[src/rtl/dmem_mmio_responder.sv]
// Data-port responder: word-addressed RAM plus a small MMIO block holding a
// free-running timer with compare/match flag, interrupt output and GPIO register.
module dmem_mmio_responder #(
  parameter int unsigned DEPTH     = 64,
  parameter logic [31:0] MMIO_BASE = 32'hFFFF_FF00
) (
  input  logic        Clk,
  input  logic        reset,
  input  logic        MemWrite,
  input  logic [31:0] ALUResult,
  input  logic [31:0] WriteData,
  output logic [31:0] ReadData,
  output logic [31:0] GpioOut,
  output logic        Irq
);

  localparam int unsigned AW        = $clog2(DEPTH);
  localparam logic [31:0] RAM_BYTES = 32'(DEPTH * 4);

  localparam logic [5:0] OFF_TIMER  = 6'h00;
  localparam logic [5:0] OFF_CMP    = 6'h01;
  localparam logic [5:0] OFF_CTRL   = 6'h02;
  localparam logic [5:0] OFF_STATUS = 6'h03;
  localparam logic [5:0] OFF_GPIO   = 6'h04;

  logic [31:0] mem_q [DEPTH];

  logic [31:0] timer_q, timer_d;
  logic [31:0] cmp_q, cmp_d;
  logic [1:0]  ctrl_q, ctrl_d;
  logic        flag_q, flag_d;
  logic [31:0] gpio_q, gpio_d;

  logic          ram_hit;
  logic          mmio_hit;
  logic [5:0]    reg_off;
  logic [AW-1:0] word_idx;

  logic ram_we;
  logic timer_we;
  logic cmp_we;
  logic ctrl_we;
  logic status_we;
  logic gpio_we;
  logic match;

  assign ram_hit  = (ALUResult < RAM_BYTES);
  assign mmio_hit = (ALUResult[31:8] == MMIO_BASE[31:8]);
  assign reg_off  = ALUResult[7:2];
  assign word_idx = ALUResult[AW+1:2];

  assign ram_we    = MemWrite && ram_hit;
  assign timer_we  = MemWrite && mmio_hit && (reg_off == OFF_TIMER);
  assign cmp_we    = MemWrite && mmio_hit && (reg_off == OFF_CMP);
  assign ctrl_we   = MemWrite && mmio_hit && (reg_off == OFF_CTRL);
  assign status_we = MemWrite && mmio_hit && (reg_off == OFF_STATUS);
  assign gpio_we   = MemWrite && mmio_hit && (reg_off == OFF_GPIO);

  // A software TIMER write suppresses both counting and match evaluation.
  assign match = !timer_we && ctrl_q[0] && (timer_q == cmp_q);

  // RAM has no reset: contents survive a reset pulse.
  always_ff @(posedge Clk) begin
    if (ram_we) begin
      mem_q[word_idx] <= WriteData;
    end
  end

  always_comb begin
    timer_d = timer_q;
    cmp_d   = cmp_q;
    ctrl_d  = ctrl_q;
    flag_d  = flag_q;
    gpio_d  = gpio_q;

    if (timer_we) begin
      timer_d = WriteData;
    end else if (match) begin
      timer_d = '0;
    end else if (ctrl_q[0]) begin
      timer_d = timer_q + 32'd1;
    end

    if (cmp_we) begin
      cmp_d = WriteData;
    end
    if (ctrl_we) begin
      ctrl_d = WriteData[1:0];
    end
    if (gpio_we) begin
      gpio_d = WriteData;
    end

    // Clear first so that a same-edge match takes precedence.
    if (status_we && WriteData[0]) begin
      flag_d = 1'b0;
    end
    if (match) begin
      flag_d = 1'b1;
    end
  end

  always_ff @(posedge Clk or posedge reset) begin
    if (reset) begin
      timer_q <= '0;
      cmp_q   <= 32'hFFFF_FFFF;
      ctrl_q  <= '0;
      flag_q  <= 1'b0;
      gpio_q  <= '0;
    end else begin
      timer_q <= timer_d;
      cmp_q   <= cmp_d;
      ctrl_q  <= ctrl_d;
      flag_q  <= flag_d;
      gpio_q  <= gpio_d;
    end
  end

  always_comb begin
    ReadData = '0;
    if (ram_hit) begin
      ReadData = mem_q[word_idx];
    end else if (mmio_hit) begin
      case (reg_off)
        OFF_TIMER:  ReadData = timer_q;
        OFF_CMP:    ReadData = cmp_q;
        OFF_CTRL:   ReadData = {30'd0, ctrl_q};
        OFF_STATUS: ReadData = {31'd0, flag_q};
        OFF_GPIO:   ReadData = gpio_q;
        default:    ReadData = '0;
      endcase
    end
  end

  assign GpioOut = gpio_q;
  assign Irq     = flag_q && ctrl_q[1];

endmodule
[config.mk]
export PLATFORM = asap7
export DESIGN_NAME = dmem_mmio_responder
export DESIGN_NICKNAME = d
export VERILOG_FILES = /design/src/rtl/dmem_mmio_responder.sv
export SDC_FILE = /design/constraint.sdc
export NUM_CORES = 2
export LEC_CHECK = 0
export BUFFER_PORTS_ARGS = -buffer_cell BUFx2_ASAP7_75t_R
export CAP_MARGIN = 30
export CORE_ASPECT_RATIO = 1.4
export CORE_UTILIZATION = 63
export CORNER = BC
export CTS_CLUSTER_DIAMETER = 10
export DETAILED_ROUTE_END_ITERATION = 8
export HOLD_SLACK_MARGIN = 2.0
export PLACE_DENSITY = 0.81
export SLEW_MARGIN = 20
export SYNTH_ARGS = -nofsm -noshare
export SYNTH_HDL_FRONTEND = slang
export SYNTH_SLANG_ARGS = --single-unit
[constraint.sdc]
# times in ps, capacitances in fF
create_clock -name Clk -period 370 [get_ports Clk]
set_input_delay 18.5 -clock Clk [delete_from_list [all_inputs] [get_ports Clk]]
set_output_delay 18.5 -clock Clk [all_outputs]
set_load 10 [all_outputs]
-- Yosys cells after proc, flatten, opt, wreduce, memory -nomap -nowiden
Memory sizes are Yosys's and may differ from the RTL's.
Index checks and enable logic that the tools add are counted.
- register bits: 99
- memory bits (writable): 2048
- input bits: 67
- output and inout bits: 65
- word-level logic and storage cells: 39
- memories kept: 1
- add/sub/neg operators: 1
- order comparisons: 1
- equal/unequal tests: 6
- muxes and demuxes: 10
- reduce and logical (&&, ||, !) cells: 15
- memories (name ; words ; width ; rd ports ; clocked after memory_dff ; wr ports ; RTL line ; source):
    mem_q ; 64 ; 32 ; 1 ; 0 ; 1 ; 26 ; logic [31:0] mem_q [DEPTH];
- operators with widths (operator ; count):
    2-to-1 mux 32 bit ; 5
    case mux 32 bit (5 select lines) ; 1
    adder 32 x 1 -> 32 bit, second input constant ; 1
    equality test 32 bit ; 1
    less-than comparator 32 x 9 -> 1 bit, second input constant ; 1
    equality test 24 bit, second input constant ; 1
    equality test 6 x 2 -> 1 bit, second input constant ; 2
    logical AND 1 bit ; 11
    equality test 6 x 1 -> 1 bit, second input constant ; 1
    equality test 6 x 3 -> 1 bit, second input constant ; 1
    zero test 6 bit ; 1
    2-to-1 mux 1 bit ; 4
    nonzero test 3 bit ; 1
    nonzero test 2 bit ; 1
    zero test 1 bit ; 1

-- Logic depth before layout (Yosys ltp)
- depth in word-level cells: 8
- mapped depth: 11
- gate-level depth less buffers: 7

-- Worst setup path after synthesis
No wires, ideal clock.
- path type: input port to output port
- start point: input ALUResult[3]
- end point: output ReadData[31]
- data arrival time: 252.1 ps
- required time: 351.5 ps
- path slack: 99.4 ps
- stages: 9
- path buffers: 4
- path through: BUFx3 -> BUFx3 -> BUFx2 -> BUFx2 -> OA211x2 -> OA33x2 -> AO221x1 -> OA211x2 -> AO221x1
- cells in the longest elaborated chain, start to end: 4
- elaborated cells on any way between the ends: 10
- classes of those cells: 1 x order compare; 4 x eq/ne; 3 x mux; 1 x reduce/logical; 1 x memory
- ends and longest elaborated chain (element ; RTL line ; source):
    start, declared ; 10 ; input logic [31:0] ALUResult,
    parallel branches: the longest is 3 deep, another holds less-than comparator 32 x 9 -> 1 bit ; -- ;
    2-to-1 mux 32 bit * ; 121 ; if (ram_hit) begin
    end, declared ; 12 ; output logic [31:0] ReadData,
Every way passes the cells marked *.

-- Final worst setup path
- start point: input ALUResult[3]
- end point: output ReadData[25]
Same word-level chain as after synthesis.

==> run_results.csv <==
group,metric,value,unit
sta,fmax,2638,MHz
sta,max_slew.worst_pin.slew,233.2,ps
sta,hold_violations,0,
floorplanning,dieArea,2522,um2
critical_path,cp_slowest_stage_delay,39,ps
power_and_ir_drop,power,17230,uW
synthesis,synth-seq-cells,2147,
sta,drv_slew,0,
final_layout,antenna_cells,0,
floorplanning,start_util,63.46,%
sta,period_minus_slack,379.1,ps
sta,hold_ws,1.633,ps
place,pre_cts_ws,24.14,ps
drt,drtIter0Drc,2763,
drt,vias,102700,
drt,viasPerCell,9.123,
global_routing,grt_pass1_vias,90260,
worst_hold_path,hold_path_class,"in2reg",
clock_network,cts.sinks,2147,
clock_network,htreeDepth,3,
sta,fin_tns_setup,-24.12,ps
power_and_ir_drop,p_leak,1.105,uW
outcome,status,"complete, but fails checks",
power_and_ir_drop,vdd_drop_max,8.857,mV
synthesis,ys.flop_type,"DFFHQNx1",
sta,slew_headroom,27.12,%
global_routing,use_m4,4.573,%
clock_network,clkLatencyLatePin,88,ps
synthesis,synth_common_cells,"NAND2x1 (2158), OA21x2 (2157), DFFHQNx1 (2048), BUFx2 (780), AO21x1 (578)",
synthesis,yosysMostFrequentCell,"NAND2x1",
final_layout,fin_area,1524,um2
global_routing,m2_usage,38.89,%
clock_network,cts_tree,"done",
drt,totalWireLength,38.46,mm
floorplanning,ios,132,
drt,ant_nets,0,
floorplanning,core-area,2306,um2
drt,drc,0,
sta,finalCritPeriodShare,102.5,%
power_and_ir_drop,p_per_area,11310,nW/um2
clock_network,cts_buffers,97,
synthesis,syn_area_per_cell,0.1357,um2
drt,drtPass1Iterations,6,
global_routing,grt_max_degree,71,
critical_path,endpoint_kind,"output port",
global_routing,top_usage_layer,"M2",
final_layout,syn_to_final_growth,4.171,%
critical_path,cp_common_cell,"AO221x1",
floorplanning,die_x,42.73,um
global_routing,grt_usage,17.64,%
floorplanning,dieHeight,59.02,um
sta,setup_viol,4,
synthesis,netlist-cell-type-count,47,
synthesis,ys_seq_area_share,43.38,%
place,hpwl,25.29,mm
synthesis,synth_top_area_share,40.82,%
global_routing,grt-ovfl-total,0,
critical_path,worstSetupPathType,"in2out",
clock_network,clk_pin_slew,18,ps
synthesis,synth_warnings,1,
drt,wl_per_cell,3.415,um
critical_path,crit_fanout,44,
final_layout,drive_gt1_share,42.32,%
clock_network,cts_root_buf,"BUFx16f",
clock_network,cts_buffer_depth,3,
place,gp_congestion,0.6254,
place,portBuffers,129,
synthesis,synthTopCellsByArea,"DFFHQNx1 (41%), OA21x2 (15%), NAND2x1 (13%)",
global_routing,grt_first_pass_wirelength,55.14,mm
global_routing,grtUsagem3,38.65,%
floorplanning,fp-row-count,210,
place,postPlaceCellArea,1455,um2
critical_path,worstPathArrival,361,ps
sta,rsz0062_at_grt,"false",
synthesis,synth_cells,10780,
sta,setup_slack,-9.095,ps
final_layout,final_nets,10720,
synthesis,synth_area_leader_cell,"DFFHQNx1",
job,maxCapViolations,0,
critical_path,cp-start-kind,"input port",
critical_path,crit_chain,"BUFx8 -> NAND2x2 -> BUFx6f -> BUFx12f -> OR2x2 -> OA211x2 -> AO221x1 -> AOI21x1 -> OA21x2 -> AO221x1 -> BUFx2",
sta,finClkSkew,11.12,ps
critical_path,slowest_stage,"BUFx12f",
critical_path,crit_required,352,ps
synthesis,async_flop_share,4.611,%
outcome,violations,"negative setup slack",
synthesis,netlist_area,1463,um2
metrics by stage:
stage	utilization (%)	std cells
CTS	65.96	11240
finish	66.10	11260
global route	66.10	11260
floorplan	-	10880
detailed placement	63.11	10930
global placement	63.11	10930
layer usage:
metal  wire length [um]  up-vias
M1                    -    36350
M4                 5929      721
M7                   23        -
M5                 1125       22
M2                11590    57270
M6                   31        4
M3                19760     8376
registers in the layout, indices dropped and copies added, names as in the netlist:
name,count
timer_q,32
ctrl_q,2
GpioOut,32
mem_q,2048
cmp_q,32
flag_q,1
path summary, 6_finish.rpt:
path	from	to	slack [ps]	depth (start not counted)
max	ALUResult[3]	ReadData[25]	-9	11
min	WriteData[11]	mem_q[8][11]$_DFFE_PP_	2	5
max reg2reg	timer_q[7]$_DFFE_PP0P_	timer_q[24]$_DFFE_PP0P_	39	9
min reg2reg	mem_q[46][12]$_DFFE_PP_	mem_q[46][12]$_DFFE_PP_	45	2
max in group asynchronous	reset	cmp_q[17]$_DFFE_PP1P_	215	10
min in group asynchronous	reset	GpioOut[4]$_DFFE_PP0P_	33	9
kinds of logic after synthesis:
family	share of synthesized area (%)
XOR/XNOR	0.2850
buffers and inverters	7.638
AND/OR/NAND/NOR	19.20
other	0.002990
AO/OA/AOI/OAI	29.49
flip-flops	43.38
area by class of cell:
cell class / instances / area (um2)
fill: 11130 / 781.5
tie: 99 / 4.330
clock inverter: 31 / 3.076
sequential: 2147 / 634.7
multi-input combinational: 7135 / 717.6
inverter: 376 / 16.64
timing repair buffer: 798 / 79.29
clock buffer: 150 / 53.06
tap: 526 / 15.34
critical path, delay by kind of cell:
| kind | cells | cell delay [ps] |
|---|---|---|
| compound gates | 5 | 113 |
| buf+inv | 4 | 106 |
| simple gates | 2 | 38 |
power by group:
| part | leakage (uW) | internal (uW) | switching, uW |
|---|---|---|---|
| clock network | 0.0562 | 4330 | 3120 |
| logic | 0.784 | 496 | 734 |
| registers | 0.265 | 8550 | 0.0129 |
timing repair:
item | 4_1_cts | 5_1_grt
gates resized for setup | 1 | 1
setup buffers | 0 | 1
endpoints found under the hold margin | 1162 | 103
hold buffers | 130 | 12
setup endpoints to repair | 1 | 3
cells in the final DEF (no fill, tap or decap), drive strengths merged, types with 7 or more instances in the layout:
cell,count
AOI21,30
OA211,395
NAND2,2158
OR3,175
AND4,14
AO221,126
NOR2,145
AO21,578
TIEHI,99
OA22,195
OA33,24
AO22,29
OA31,7
OA21,2157
OAI21,85
AND3,35
DFFASRHQN,99
BUF,948
DFFHQN,2048
OAI22,119
AND2,398
XOR2,22
AOI211,17
OA222,76
OR5,10
AO32,34
AOI221,12
AOI22,9
AO222,20
INV,405
OR4,51
OR2,201
Note: power is estimated with default switching activity, not from simulation.
